===== config.mk =====
export PLATFORM = ihp-sg13g2
export DESIGN_NAME = led_frame_driver
export DESIGN_NICKNAME = d
export VERILOG_FILES = /design/src/rtl/led_pkg.sv /design/src/rtl/led_bit_encoder.sv /design/src/rtl/led_frame_driver.sv
export SDC_FILE = /design/constraint.sdc
export NUM_CORES = 1
export LEC_CHECK = 0
export BUFFER_PORTS_ARGS = -buffer_cell sg13g2_buf_2
export CAP_MARGIN = 20
export CORE_ASPECT_RATIO = 1.25
export CORE_MARGIN = 20
export CORE_UTILIZATION = 55
export CTS_CLUSTER_SIZE = 8
export DETAILED_ROUTE_END_ITERATION = 7
export GPL_TIMING_DRIVEN = 0
export PLACE_DENSITY = 0.86
export SLEW_MARGIN = 15
export SYNTH_ARGS = -nofsm -noshare
export SYNTH_HDL_FRONTEND = slang
export SYNTH_HIERARCHICAL = 1
export SYNTH_SLANG_ARGS = --single-unit

===== constraint.sdc =====
create_clock -name clk -period 1.6 [get_ports clk]
set_input_delay 0.4 -clock clk [delete_from_list [all_inputs] [get_ports clk]]
set_output_delay 0.4 -clock clk [all_outputs]
set_load 0.02 [all_outputs]

===== src/rtl/led_pkg.sv =====
// rtl/led_pkg.sv - shared states, colour order, default timing and time-to-cycle helpers
package led_pkg;

  typedef enum logic [2:0] {IDLE, FETCH, LOAD, SEND, LATCH} led_state_e;
  typedef enum logic {GRB, RGB} led_order_e;

  localparam int DEF_CLK_HZ  = 24_000_000;
  localparam int DEF_T0H_NS  = 400;
  localparam int DEF_T1H_NS  = 800;
  localparam int DEF_TBIT_NS = 1250;
  localparam int DEF_TRST_US = 80;

  // Rounded to the nearest whole clock cycle.
  function automatic int ns_to_cycles(input longint clk_hz, input longint t_ns);
    return int'((clk_hz * t_ns + 64'sd500_000_000) / 64'sd1_000_000_000);
  endfunction

  function automatic int us_to_cycles(input longint clk_hz, input longint t_us);
    return int'((clk_hz * t_us) / 64'sd1_000_000);
  endfunction

  function automatic logic [7:0] scale_channel(input logic [7:0] c, input logic [7:0] b);
    logic [16:0] p;
    p = {9'd0, c} * ({9'd0, b} + 17'd1);
    return p[15:8];
  endfunction

endpackage


===== src/rtl/led_bit_encoder.sv =====
// rtl/led_bit_encoder.sv - one-bit pulse shaper: high for T1H/T0H cycles, low to fill TBIT
module led_bit_encoder #(
  parameter int T0H  = 10,
  parameter int T1H  = 19,
  parameter int TBIT = 30
) (
  input  logic clk,
  input  logic reset,
  input  logic bit_val,
  input  logic go,
  output logic line,
  output logic bit_end
);

  localparam int CW = (TBIT > 1) ? $clog2(TBIT) : 1;

  logic [CW-1:0] cnt;
  logic [CW-1:0] high_len;
  logic          active;

  // Asserted during the last cycle of the bit so the next go lands with zero gap.
  assign bit_end = active && (cnt == CW'(TBIT - 1));

  always_ff @(posedge clk) begin
    if (reset) begin
      cnt      <= '0;
      high_len <= '0;
      active   <= 1'b0;
      line     <= 1'b0;
    end else if (go) begin
      cnt      <= '0;
      high_len <= bit_val ? CW'(T1H) : CW'(T0H);
      active   <= 1'b1;
      line     <= 1'b1;
    end else if (active) begin
      if (bit_end) begin
        cnt    <= '0;
        active <= 1'b0;
        line   <= 1'b0;
      end else begin
        cnt  <= cnt + CW'(1);
        line <= (cnt + CW'(1)) < high_len;
      end
    end
  end

endmodule


===== src/rtl/led_frame_driver.sv =====
// rtl/led_frame_driver.sv - serial LED frame driver; LED_BRIGHTNESS_EN adds a brightness input
module led_frame_driver
  import led_pkg::*;
#(
  parameter int         NUM_LEDS = 144,
  parameter int         CLK_HZ   = DEF_CLK_HZ,
  parameter int         T0H_NS   = DEF_T0H_NS,
  parameter int         T1H_NS   = DEF_T1H_NS,
  parameter int         TBIT_NS  = DEF_TBIT_NS,
  parameter int         TRST_US  = DEF_TRST_US,
  parameter led_order_e ORDER    = GRB,
  localparam int        AW       = (NUM_LEDS > 1) ? $clog2(NUM_LEDS) : 1
) (
  input  logic          clk,
  input  logic          reset,
  input  logic          start,
  output logic          busy,
  output logic          done,
  output logic          pix_rd,
  output logic [AW-1:0] pix_addr,
  input  logic [23:0]   pix_data,
  output logic          to_light
`ifdef LED_BRIGHTNESS_EN
  ,
  input  logic [7:0]    brightness
`endif
);

  localparam int T0H       = ns_to_cycles(CLK_HZ, T0H_NS);
  localparam int T1H       = ns_to_cycles(CLK_HZ, T1H_NS);
  localparam int TBIT      = ns_to_cycles(CLK_HZ, TBIT_NS);
  localparam int LATCH_CYC = us_to_cycles(CLK_HZ, TRST_US);
  localparam int LCW       = (LATCH_CYC > 1) ? $clog2(LATCH_CYC) : 1;

  if (NUM_LEDS < 1 || T0H < 1 || T1H >= TBIT) begin : g_param_check
    $error("led_frame_driver: illegal NUM_LEDS or bit timing");
  end

  led_state_e     state;
  logic [AW-1:0]  pix_idx;
  logic [23:0]    cur;
  logic [23:0]    nxt;
  logic [4:0]     bit_cnt;
  logic           rd_pend;
  logic [LCW-1:0] lcnt;
  logic [23:0]    pix_wire;
  logic [23:0]    next_word;
  logic           more;
  logic           enc_go;
  logic           enc_bit;
  logic           bit_end;
`ifdef LED_BRIGHTNESS_EN
  logic [7:0]     bright_q;
`endif

  assign busy = (state != IDLE);
  assign more = (32'(pix_idx) + 32'd1) < 32'(NUM_LEDS);
  // A prefetch that landed this very cycle has not reached nxt yet.
  assign next_word = rd_pend ? pix_wire : nxt;

  always_comb begin
    pix_wire = (ORDER == RGB) ? {pix_data[15:8], pix_data[23:16], pix_data[7:0]} : pix_data;
`ifdef LED_BRIGHTNESS_EN
    pix_wire = {scale_channel(pix_wire[23:16], bright_q),
                scale_channel(pix_wire[15:8],  bright_q),
                scale_channel(pix_wire[7:0],   bright_q)};
`endif
  end

  always_comb begin
    enc_go  = 1'b0;
    enc_bit = 1'b0;
    if (state == LOAD) begin
      enc_go  = 1'b1;
      enc_bit = pix_wire[23];
    end else if (state == SEND && bit_end) begin
      if (bit_cnt != 5'd23) begin
        enc_go  = 1'b1;
        enc_bit = cur[23];
      end else if (more) begin
        enc_go  = 1'b1;
        enc_bit = next_word[23];
      end
    end
  end

  always_ff @(posedge clk) begin
    if (reset) begin
      state    <= IDLE;
      done     <= 1'b0;
      pix_rd   <= 1'b0;
      pix_addr <= '0;
      pix_idx  <= '0;
      cur      <= '0;
      nxt      <= '0;
      bit_cnt  <= '0;
      rd_pend  <= 1'b0;
      lcnt     <= '0;
`ifdef LED_BRIGHTNESS_EN
      bright_q <= '0;
`endif
    end else begin
      done    <= 1'b0;
      pix_rd  <= 1'b0;
      rd_pend <= pix_rd && (state == SEND);
      if (rd_pend) nxt <= pix_wire;
      case (state)
        IDLE: begin
          if (start) begin
            state    <= FETCH;
            pix_rd   <= 1'b1;
            pix_addr <= '0;
            pix_idx  <= '0;
`ifdef LED_BRIGHTNESS_EN
            bright_q <= brightness;
`endif
          end
        end
        FETCH: state <= LOAD;
        LOAD: begin
          state   <= SEND;
          cur     <= pix_wire << 1;
          bit_cnt <= '0;
        end
        SEND: begin
          if (bit_end) begin
            if (bit_cnt != 5'd23) begin
              cur     <= cur << 1;
              bit_cnt <= bit_cnt + 5'd1;
              if (bit_cnt == 5'd22 && more) begin
                pix_rd   <= 1'b1;
                pix_addr <= pix_idx + AW'(1);
              end
            end else if (more) begin
              cur     <= next_word << 1;
              bit_cnt <= '0;
              pix_idx <= pix_idx + AW'(1);
            end else begin
              state <= LATCH;
              lcnt  <= '0;
            end
          end
        end
        LATCH: begin
          if (lcnt == LCW'(LATCH_CYC - 1)) begin
            state <= IDLE;
            done  <= 1'b1;
          end else begin
            lcnt <= lcnt + LCW'(1);
          end
        end
        default: state <= IDLE;
      endcase
    end
  end

  led_bit_encoder #(
    .T0H (T0H),
    .T1H (T1H),
    .TBIT(TBIT)
  ) u_bit_encoder (
    .clk    (clk),
    .reset  (reset),
    .bit_val(enc_bit),
    .go     (enc_go),
    .line   (to_light),
    .bit_end(bit_end)
  );

endmodule


==> flow_metrics.py, run 1 <==
metrics = {
    "run_status": {
        "status": "finished, violations left",
        "violations": "max-fanout violations, negative setup slack",
    },
    "power": {
        "switching_power_w": 0.000969,
        "p_seq_share_pct": 56.3,
        "p_leak_nw": 408,
        "fin_total_pwr_w": 0.00594,
        "sw_frac_of_total_pct": 16.3,
        "clkPwrFrac_pct": 37.0,
        "peakVddDrop_uv": 5670,
        "intPower_w": 0.00497,
        "power_frac_comb_pct": 6.7,
        "p_per_area_nw_per_um2": 470,
    },
    "synth": {
        "ys.warnings.count": 4,
        "syn_area_sq_um": 10000,
        "avgSynthCellArea_sq_um": 15.9,
        "synth_cells": 631,
        "ys_types": 38,
        "synthFlopType": "dfrbpq_1",
        "ys_ff_latch": 95,
        "synth_seq_area_share_pct": 46.3,
    },
    "sta": {
        "skew_ns": 0.00367,
        "fin_crit_ns": 1.62,
        "hold_violations": 0,
        "final-setup-viol-count": 1,
        "slew_viol_final": 0,
        "finalWorstSetupSlack_ns": -0.0210,
        "worstMarginPinSlew_ns": 0.291,
        "fmax_mhz": 617,
        "slew-limit-headroom_pct": 88.4,
        "timing.final.crit_share_pct": 101,
        "drv_fanout": 1,
    },
    "worst_setup_path": {
        "worst-setup-path-type": "flip-flop to flip-flop",
        "worstPathRequired_ns": 1.78,
        "cp_max_fo": 8,
        "critPathCaptureType": "flip-flop",
        "worstSetupStartpointType": "flip-flop",
        "critPathArrivalTime_ns": 1.80,
    },
    "global_route": {
        "grt_pass1_wl_um": 33500,
        "grt_pass1_vias": 5208,
        "grt_overflow": 0,
        "grt_use_total_pct": 9.39,
        "grt_max_degree": 17,
        "antenna_found_initial": 0,
    },
    "floorplanning": {
        "n_tap_cell": 0,
        "die_area_sq_um": 30800,
        "initial_utilization_pct": 56.6,
        "die_width_um": 161,
        "coreArea_sq_um": 17800,
        "die_h_um": 191,
        "io_pins": 39,
        "fp-row-count": 39,
    },
    "worst_hold_path": {
        "hold_class": "input port to flip-flop",
    },
    "finish": {
        "antenna_cells": 0,
        "syn_to_final_growth_pct": 25.7,
        "final_util_pct": 71.2,
        "drive_above_1_share_pct": 16.2,
        "fillers": 779,
        "final_nets": 894,
    },
    "drt": {
        "drt_pre_antenna_iters": 5,
        "routed_wl_um": 22500,
        "vias": 5660,
        "drcViolationCount": 0,
        "antenna_left": 0,
        "via_per_inst": 6.54,
        "routedWlPerCell_um": 26.0,
        "first_iter_violations": 437,
    },
    "clock_tree": {
        "clk_pin_slew_ns": 0.03,
        "cts-root-buf": "buf_8",
        "cts_num_sinks": 95,
        "numCtsBuffers": 17,
        "ctsHoldBuffers": 0,
        "clock_path_buffers": 2,
        "h-tree-depth": 4,
        "clkLatencyLatePin_ns": 0.30,
        "cts_tree": "done",
    },
    "run": {
        "max-cap-violations": 0,
    },
    "placement": {
        "finalWeightedCongestion": 0.497,
        "hpwl_um": 15900,
        "portBuffers": 38,
    },
}
[sequential cells by signal, indices dropped and copies added (netlist names), 3 cells and up]
register / flops
bit_cnt: 5
cur: 23
lcnt: 11
nxt: 24
pix_addr: 8
pix_idx: 8
state: 3
u_bit_encoder/cnt: 5
u_bit_encoder/high_len: 3
[metal layers]
layer / global-route usage, % / wire length, um
Metal2: 26.4 / 12100
Metal3: 12.3 / 8340
Metal4: 0.668 / 2010
Metal5: 0 / 23
[cells in the final DEF (no fill, tap or decap), types with 5 or more instances in the layout]
cell type  count
mux2_1        10
nor2_2         6
a221oi_1      54
buf_1         91
inv_1         17
tiehi         95
buf_2         71
nand3b_1       5
buf_8         14
and2_1        32
nand3_1       23
o21ai_1       19
nor2b_1        7
buf_16        16
dfrbpq_1      91
nand2_2        6
nor2_1        50
nand4_1       11
buf_4          9
and3_1        24
nor3_1        18
a21oi_1       58
or2_1         10
nand2_1       68
a21o_1        12
nand2b_1       7
[power by group through the flow]
stage                     registers, W  logic (W)  clock network, W
final                          0.00335   0.000400           0.00220
after global routing           0.00335   0.000436           0.00231
after CTS                      0.00334   0.000379           0.00222
after detailed placement       0.00337   0.000359                 0
after global placement         0.00337   0.000326                 0
after floorplan                0.00336   0.000235                 0
[repair_timing]
action | 4_1_cts | 5_1_grt
endpoints found under the hold margin | 0 | 0
setup endpoints to repair | 60 | 56
setup buffers | 12 | 33
gates resized for setup | 22 | 40
pin swaps | 7 | 15
[layout make-up]
cell class | count | area, sq um | share of cell area (%)
inverters | 19 | 109 | 0.861
repair buffers | 127 | 1140 | 8.99
plain buffers | 57 | 606 | 4.80
tie cells | 95 | 689 | 5.46
clock buffers | 17 | 749 | 5.93
flip-flops and latches | 95 | 4660 | 36.9
clock inverters | 1 | 5.44 | 0.0431
multi-input cells | 455 | 4680 | 37.0
[final timing paths]
path | from | endpoint | slack [ns] | cells after the start
max | u_bit_encoder/cnt[1] | pix_idx[1] | -0.02 | 15
min | reset | u_bit_encoder/line | 0.24 | 2
max reg2reg | u_bit_encoder/cnt[1] | pix_idx[1] | -0.02 | 15
min reg2reg | pix_rd | rd_pend | 0.30 | 1
[cells by family (layout without fill, tap and decap cells)]
group / after synthesis / after routing / share of synthesized area [%]
AO/OA/AOI/OAI: 150 / 150 / 17.0
buffers and inverters: 79 / 221 / 7.47
multiplexers: 10 / 10 / 1.81
AND/OR/NAND/NOR: 289 / 289 / 26.4
other: 2 / 95 / 0.144
flip-flops: 95 / 95 / 46.3
XOR/XNOR: 6 / 6 / 0.867
[cells in the mapped netlist, types with 5 or more instances]
| master | instances | area share (%) |
|---|---|---|
| or2_1 | 10 | 0.90 |
| buf_8 | 8 | 1.9 |
| mux2_1 | 10 | 1.8 |
| a21oi_1 | 60 | 5.4 |
| nand2_1 | 70 | 5.1 |
| and3_1 | 24 | 3.0 |
| nand2b_1 | 7 | 0.63 |
| nand3_1 | 23 | 2.1 |
| nand3b_1 | 5 | 0.63 |
| and2_1 | 32 | 2.9 |
| dfrbpq_1 | 95 | 46 |
| nor3_1 | 19 | 1.7 |
| buf_2 | 11 | 0.99 |
| a221oi_1 | 54 | 7.8 |
| nor2b_1 | 8 | 0.72 |
| buf_1 | 37 | 2.7 |
| o21ai_1 | 19 | 1.7 |
| a21o_1 | 12 | 1.5 |
| nand4_1 | 11 | 1.2 |
| inv_1 | 18 | 0.97 |
| nor2_1 | 53 | 3.8 |
[worst max-delay path, stage by stage, from the launching register on]
cell,delay [ns]
dfrbpq_2,0.19
buf_8,0.08
buf_8,0.08
nand3b_1,0.14
nor2_2,0.11
inv_2,0.06
buf_1,0.07
buf_1,0.07
buf_1,0.08
buf_1,0.08
buf_1,0.08
buf_1,0.07
buf_1,0.07
buf_1,0.07
or4_1,0.20
nand3_1,0.05
[per-stage QoR]
step / setup slack [ns] / instance area (sq um) / TNS [ns] / hold slack, ns / cells
floorplan: 0.0722 / 10700 / 0 / 0.272 / 724
global placement: -0.121 / 11100 / -1.90 / 0.282 / 762
detailed placement: -0.305 / 11400 / -10.61 / 0.290 / 805
CTS: 0.000389 / 12300 / 0 / 0.223 / 835
global route: -0.156 / 12600 / -0.627 / 0.216 / 866
finish: -0.0210 / 12600 / -0.0210 / 0.238 / 866
(Power assumes the default switching activity.)
==> run 2, diff against run 1 <==
--- a/config.mk
+++ b/config.mk
@@ -9,11 +9,12 @@
 export CAP_MARGIN = 20
 export CORE_ASPECT_RATIO = 1.25
 export CORE_MARGIN = 20
-export CORE_UTILIZATION = 55
+export CORE_UTILIZATION = 56
+export CTS_BUF_LIST = sg13g2_buf_4
 export CTS_CLUSTER_SIZE = 8
 export DETAILED_ROUTE_END_ITERATION = 7
 export GPL_TIMING_DRIVEN = 0
-export PLACE_DENSITY = 0.86
+export PLACE_DENSITY = 0.88
 export SLEW_MARGIN = 15
 export SYNTH_ARGS = -nofsm -noshare
 export SYNTH_HDL_FRONTEND = slang
==> run 2 against run 1 <==
  * The flow finishes with violations (max-fanout violations)
  * Setup slack better by 0.055 ns
  * Via count is 0.69% higher
  * Die area shrank 1.4%
  * Critical path type unchanged
  * Flip-flop and latch count stayed put
  * Total power is 22% lower
  * Count of clock-buffer cells in the layout is the same
  * Worst hold slack gained 0.015 ns
  * Combinational power barely moved
  * Non-clock buffer count up 18
  * Fmax up 3.5%
  * Design area decreased by 2.8%
==> flow_metrics.py, run 2 (synthesized netlist as in run 1, its figures left out) <==
metrics = {
    "floorplanning": {
        "n_tap_cell": 0,
        "io_pins": 39,
        "die_area_sq_um": 30300,
        "die_h_um": 190,
        "fp-row-count": 38,
        "initial_utilization_pct": 58.5,
        "die_width_um": 160,
        "coreArea_sq_um": 17200,
    },
    "drt": {
        "drt_pre_antenna_iters": 5,
        "via_per_inst": 6.45,
        "antenna_left": 0,
        "vias": 5699,
        "first_iter_violations": 595,
        "drcViolationCount": 0,
        "routedWlPerCell_um": 24.7,
        "routed_wl_um": 21800,
    },
    "run_status": {
        "violations": "max-fanout violations",
        "status": "finished, violations left",
    },
    "placement": {
        "finalWeightedCongestion": 0.478,
        "hpwl_um": 15900,
        "postPlaceCellArea_sq_um": 11400,
        "portBuffers": 38,
    },
    "finish": {
        "final_cell_mix": "buf_1, tiehi, dfrbpq_1, buf_2, nand2_1",
        "drive_above_1_share_pct": 16.3,
        "antenna_cells": 0,
        "largest_register_ffs": 24,
        "top_regs": "nxt (24), cur (23), lcnt (11)",
        "layout_commonest_cell": "buf_1",
        "syn_to_final_growth_pct": 22.3,
        "final_nets": 912,
        "largest-register": "nxt",
        "design_area_sq_um": 12300,
    },
    "worst_setup_path": {
        "worst-setup-path-type": "flip-flop to flip-flop",
        "cp_max_fo": 6,
        "crit_family": "simple AND/OR/NAND/NOR gates",
        "path_buf_inv": 4,
        "worstPathRequired_ns": 1.78,
        "critPathMaxStageDelay_ns": 0.22,
        "cp_cell_sequence": "and4_1 -> buf_8 -> o21ai_1 -> buf_4 -> o21ai_1 -> buf_4 -> nand2_2 -> buf_8 -> nand2b_1 -> or2_1 -> a21oi_2 -> nor4_2",
        "worstSetupStartpointType": "flip-flop",
        "critPathCaptureType": "flip-flop",
        "critPathArrivalTime_ns": 1.74,
        "slowest_stage": "dfrbpq_2",
    },
    "power": {
        "p_per_area_nw_per_um2": 376,
        "clkPwrFrac_pct": 19.4,
        "fin_total_pwr_w": 0.00462,
        "switching_power_w": 0.000768,
        "intPower_w": 0.00386,
        "power_frac_comb_pct": 8.6,
        "p_leak_nw": 376,
        "peakVddDrop_uv": 8690,
        "sw_frac_of_total_pct": 16.6,
        "p_seq_share_pct": 72.0,
    },
    "clock_tree": {
        "ctsHoldBuffers": 0,
        "clock_path_buffers": 2,
        "cts_tree": "done",
        "clk_pin_slew_ns": 0.05,
        "h-tree-depth": 4,
        "cts-root-buf": "buf_4",
        "clkLatencyLatePin_ns": 0.29,
        "cts_num_sinks": 95,
        "numCtsBuffers": 17,
    },
    "global_route": {
        "grt_overflow": 0,
        "grt_pass1_vias": 5226,
        "grt_max_degree": 17,
        "grt_use_total_pct": 9.30,
        "grt_pass1_wl_um": 33300,
        "antenna_found_initial": 0,
    },
    "sta": {
        "fmax_mhz": 639,
        "skew_ns": 0.00556,
        "slew-limit-headroom_pct": 89.7,
        "hold_violations": 0,
        "drv_fanout": 1,
        "slew_viol_final": 0,
        "timing.final.crit_share_pct": 97.9,
        "worstMarginPinSlew_ns": 0.258,
        "final-setup-viol-count": 0,
        "fin_crit_ns": 1.57,
    },
    "run": {
        "max-cap-violations": 0,
    },
    "worst_hold_path": {
        "hold_class": "input port to flip-flop",
    },
}
## run 2: changes by cell type in the layout (fill, tap and decap cells not counted)
| cell | change |
|---|---|
| buf_1 | +21 |
| buf_4 | +16 |
| buf_16 | -13 |
| buf_8 | -8 |
| dfrbpq_1 | -4 |
| dfrbpq_2 | +4 |
| buf_2 | +2 |
| nor3_1 | -2 |
| nor3_2 | +2 |
| a21oi_1 | -1 |
| a21oi_2 | +1 |
## run 2: worst paths after layout
path	depth (start not counted)	start	slack [ns]	end
setup / recovery	12	pix_idx[1]	0.03	u_bit_encoder/line
setup reg to reg	12	pix_idx[1]	0.03	u_bit_encoder/line
hold / removal	2	reset	0.25	u_bit_encoder/high_len[3]
hold reg to reg	1	pix_rd	0.28	rd_pend
## run 2: metal layers
metal   track usage [%]  wire, um
Metal4            0.523      2190
Metal3             12.6      8290
Metal2             25.7     11300
Metal5                0        15
## run 2: cell type report
class	count	area, sq um
plain buffers	53	523
clock buffers	17	247
clock inverters	1	5.44
fillers	770	4880
inverters	19	109
multi-input cells	455	4700
flip-flops and latches	95	4670
tie cells	95	689
repair buffers	149	1350
## run 2: per-stage QoR
step / hold WS [ns] / setup slack [ns] / cells / setup TNS, ns / util [%]
after CTS: 0.234 / 0.00155 / 856 / 0 / 69.6
after floorplan: 0.272 / 0.0722 / 724 / 0 / -
after global routing: 0.213 / -0.0700 / 884 / -0.259 / 71.6
after global placement: 0.269 / -0.147 / 762 / -2.62 / 64.5
final: 0.252 / 0.0341 / 884 / 0 / 71.6
after detailed placement: 0.272 / -0.558 / 806 / -19.61 / 66.3
## run 2: timing repair
| action | in CTS | in global routing |
|---|---|---|
| gates resized for setup | 29 | 44 |
| setup endpoints to repair | 66 | 49 |
| pin swaps | 5 | 15 |
| setup buffers | 37 | 38 |
## run 2: power groups by stage
| stage | Sequential (W) | Clock, W | Combinational (W) |
|---|---|---|---|
| after floorplan | 0.00336 | 0 | 0.000235 |
| after global placement | 0.00337 | 0 | 0.000325 |
| after detailed placement | 0.00337 | 0 | 0.000355 |
| after CTS | 0.00332 | 0.000915 | 0.000366 |
| after global routing | 0.00333 | 0.000997 | 0.000435 |
| final | 0.00333 | 0.000896 | 0.000400 |
==> run 3, diff against run 2 <==
--- a/config.mk
+++ b/config.mk
@@ -15,6 +15,7 @@
 export DETAILED_ROUTE_END_ITERATION = 7
 export GPL_TIMING_DRIVEN = 0
 export PLACE_DENSITY = 0.88
+export REMOVE_ABC_BUFFERS = 1
 export SLEW_MARGIN = 15
 export SYNTH_ARGS = -nofsm -noshare
 export SYNTH_HDL_FRONTEND = slang
==> run 3 against run 2 <==
  * The flow still finishes with violations (max-fanout violations)
  * Core utilization down 3.0 points
  * Via count decreased by 5.1%
  * Clock skew grew 0.0022 ns
  * Count of clock-buffer cells in the layout unchanged
  * Largest power group unchanged
==> flow_metrics.py, run 3 (synthesized netlist as in run 1, its figures left out) <==
metrics = {
    "worst_setup_path": {
        "slowest_stage": "a221oi_1",
        "r2r_start": "bit_cnt[3]",
        "r2r-end": "cur[6]",
        "critPathCaptureType": "flip-flop",
        "crit_family": "buffers and inverters",
        "worstSetupStartpointType": "flip-flop",
        "cp_max_fo": 8,
        "critPathArrivalTime_ns": 1.67,
        "rrSetupSlack_ns": 0.06,
        "cp.depth": 9,
        "worstPathRequired_ns": 1.74,
        "ff2ff_path_depth": 9,
        "critPathMaxStageDelay_ns": 0.20,
        "worst-setup-path-type": "flip-flop to flip-flop",
        "cp_cell_sequence": "nand2b_2 -> or3_1 -> buf_8 -> buf_2 -> o21ai_1 -> buf_2 -> buf_4 -> a221oi_1 -> a221oi_1",
        "path_buf_inv": 4,
    },
    "placement": {
        "hpwl_um": 15100,
        "postPlaceCellArea_sq_um": 10900,
        "portBuffers": 38,
        "finalWeightedCongestion": 0.483,
        "place_ws_ns": -0.888,
    },
    "worst_hold_path": {
        "hold_class": "flip-flop to flip-flop",
        "holdPathEnd": "rd_pend",
        "min-delay-start": "pix_rd",
        "hold_path_depth": 1,
    },
    "finish": {
        "final_cell_mix": "tiehi, buf_1, dfrbpq_1, nand2_1, a21oi_1",
        "antenna_cells": 0,
        "design_area_sq_um": 11800,
        "syn_to_final_growth_pct": 17.1,
        "drive_above_1_share_pct": 15.3,
        "largest_register_ffs": 24,
        "final_nets": 859,
        "top_regs": "nxt (24), cur (23), lcnt (11)",
        "largest-register": "nxt",
        "layout_commonest_cell": "tiehi",
    },
    "floorplanning": {
        "n_tap_cell": 0,
        "die_width_um": 160,
        "io_pins": 39,
        "die_h_um": 190,
        "die_area_sq_um": 30300,
        "initial_utilization_pct": 58.5,
        "fp-row-count": 38,
        "coreArea_sq_um": 17200,
    },
    "sta": {
        "fin_crit_ns": 1.54,
        "hold_violations": 0,
        "finalWorstSetupSlack_ns": 0.0649,
        "final-setup-viol-count": 0,
        "skew_ns": 0.00781,
        "slew-limit-headroom_pct": 89.4,
        "rsz0062_at_grt": "yes",
        "timing.final.crit_share_pct": 95.9,
        "worstMarginPinSlew_ns": 0.266,
        "drv_fanout": 1,
        "slew_viol_final": 0,
        "fmax_mhz": 651,
    },
    "clock_tree": {
        "clk_pin_slew_ns": 0.05,
        "clock_path_buffers": 2,
        "h-tree-depth": 4,
        "ctsHoldBuffers": 0,
        "cts-root-buf": "buf_4",
        "numCtsBuffers": 17,
        "clkLatencyLatePin_ns": 0.29,
        "cts_tree": "done",
        "cts_num_sinks": 95,
    },
    "drt": {
        "antenna_left": 0,
        "routedWlPerCell_um": 26.3,
        "via_per_inst": 6.51,
        "drt_pre_antenna_iters": 5,
        "first_iter_violations": 595,
        "routed_wl_um": 21900,
        "drcViolationCount": 0,
        "vias": 5409,
    },
    "run_status": {
        "violations": "max-fanout violations",
        "status": "finished, violations left",
    },
    "power": {
        "switching_power_w": 0.000766,
        "sw_frac_of_total_pct": 16.7,
        "p_per_area_nw_per_um2": 391,
        "p_leak_nw": 408,
        "peakVddDrop_uv": 7170,
        "power_frac_comb_pct": 8.2,
        "p_seq_share_pct": 72.4,
        "clkPwrFrac_pct": 19.4,
        "intPower_w": 0.00383,
    },
    "global_route": {
        "grt_pass1_vias": 5292,
        "grt_overflow": 0,
        "antenna_found_initial": 0,
        "grt_pass1_wl_um": 34400,
        "grt_max_degree": 17,
        "grt_use_total_pct": 9.73,
    },
    "run": {
        "max-cap-violations": 0,
    },
}
[run 3: power groups by stage]
stage / sequential (W) / combinational [W] / clock [W]
4_1_cts: 0.00333 / 0.000362 / 0.000906
6_report: 0.00333 / 0.000376 / 0.000894
3_5_place_dp: 0.00337 / 0.000329 / 0
2_1_floorplan: 0.00337 / 0.000182 / 0
3_3_place_gp: 0.00338 / 0.000277 / 0
5_1_grt: 0.00333 / 0.000410 / 0.000985
[run 3: how the worst max path moves through the flow]
| stage | from | endpoint | slack (ns) |
|---|---|---|---|
| 3_3_place_gp | bit_cnt[3] | u_bit_encoder/line | -1.98 |
| 3_5_place_dp | bit_cnt[2] | u_bit_encoder/line | -0.89 |
| 5_1_grt | state[1] | cur[2] | -0.02 |
| 4_1_cts | u_bit_encoder/cnt[0] | u_bit_encoder/line | -0.07 |
| 2_1_floorplan | bit_cnt[2] | u_bit_encoder/line | -0.85 |
| 6_report | bit_cnt[3] | cur[6] | 0.06 |
[run 3: layout make-up]
type,count,area (sq um)
fill,763,5400
timing repair buffer,149,1340
clock inverter,1,5.44
clock buffer,17,247
inverter,19,111
multi-input combinational,455,4700
sequential,95,4680
tie,95,689
[run 3: timing repair]
item / CTS / global route
pin swaps: 14 / 9
setup endpoints to repair: 46 / 41
setup buffers: 40 / 10
resized for setup: 68 / 18
[run 3: worst reg2reg max path: stages, from the launching register on]
cell,delay [ns]
dfrbpq_2,0.19
nand2b_2,0.11
or3_1,0.19
buf_8,0.10
buf_2,0.12
o21ai_1,0.10
buf_2,0.13
buf_4,0.14
a221oi_1,0.10
a221oi_1,0.20
[run 3: stage by stage]
step | setup TNS (ns) | util, % | cells | hold WS [ns] | total power [W]
floorplan | -22.29 | - | 664 | 0.270 | 0.00355
global placement | -73.33 | 60.7 | 702 | 0.261 | 0.00365
detailed placement | -23.98 | 63.8 | 774 | 0.265 | 0.00370
CTS | -0.343 | 68.7 | 829 | 0.264 | 0.00459
global route | -0.134 | 68.6 | 831 | 0.245 | 0.00472
finish | 0 | 68.6 | 831 | 0.275 | 0.00460
[run 3: layer usage]
layer   global-route usage, %  routed length [um]
Metal2                   26.3               11200
Metal3                   13.3                8540
Metal4                   1.02                2120
Metal5                      0                  32
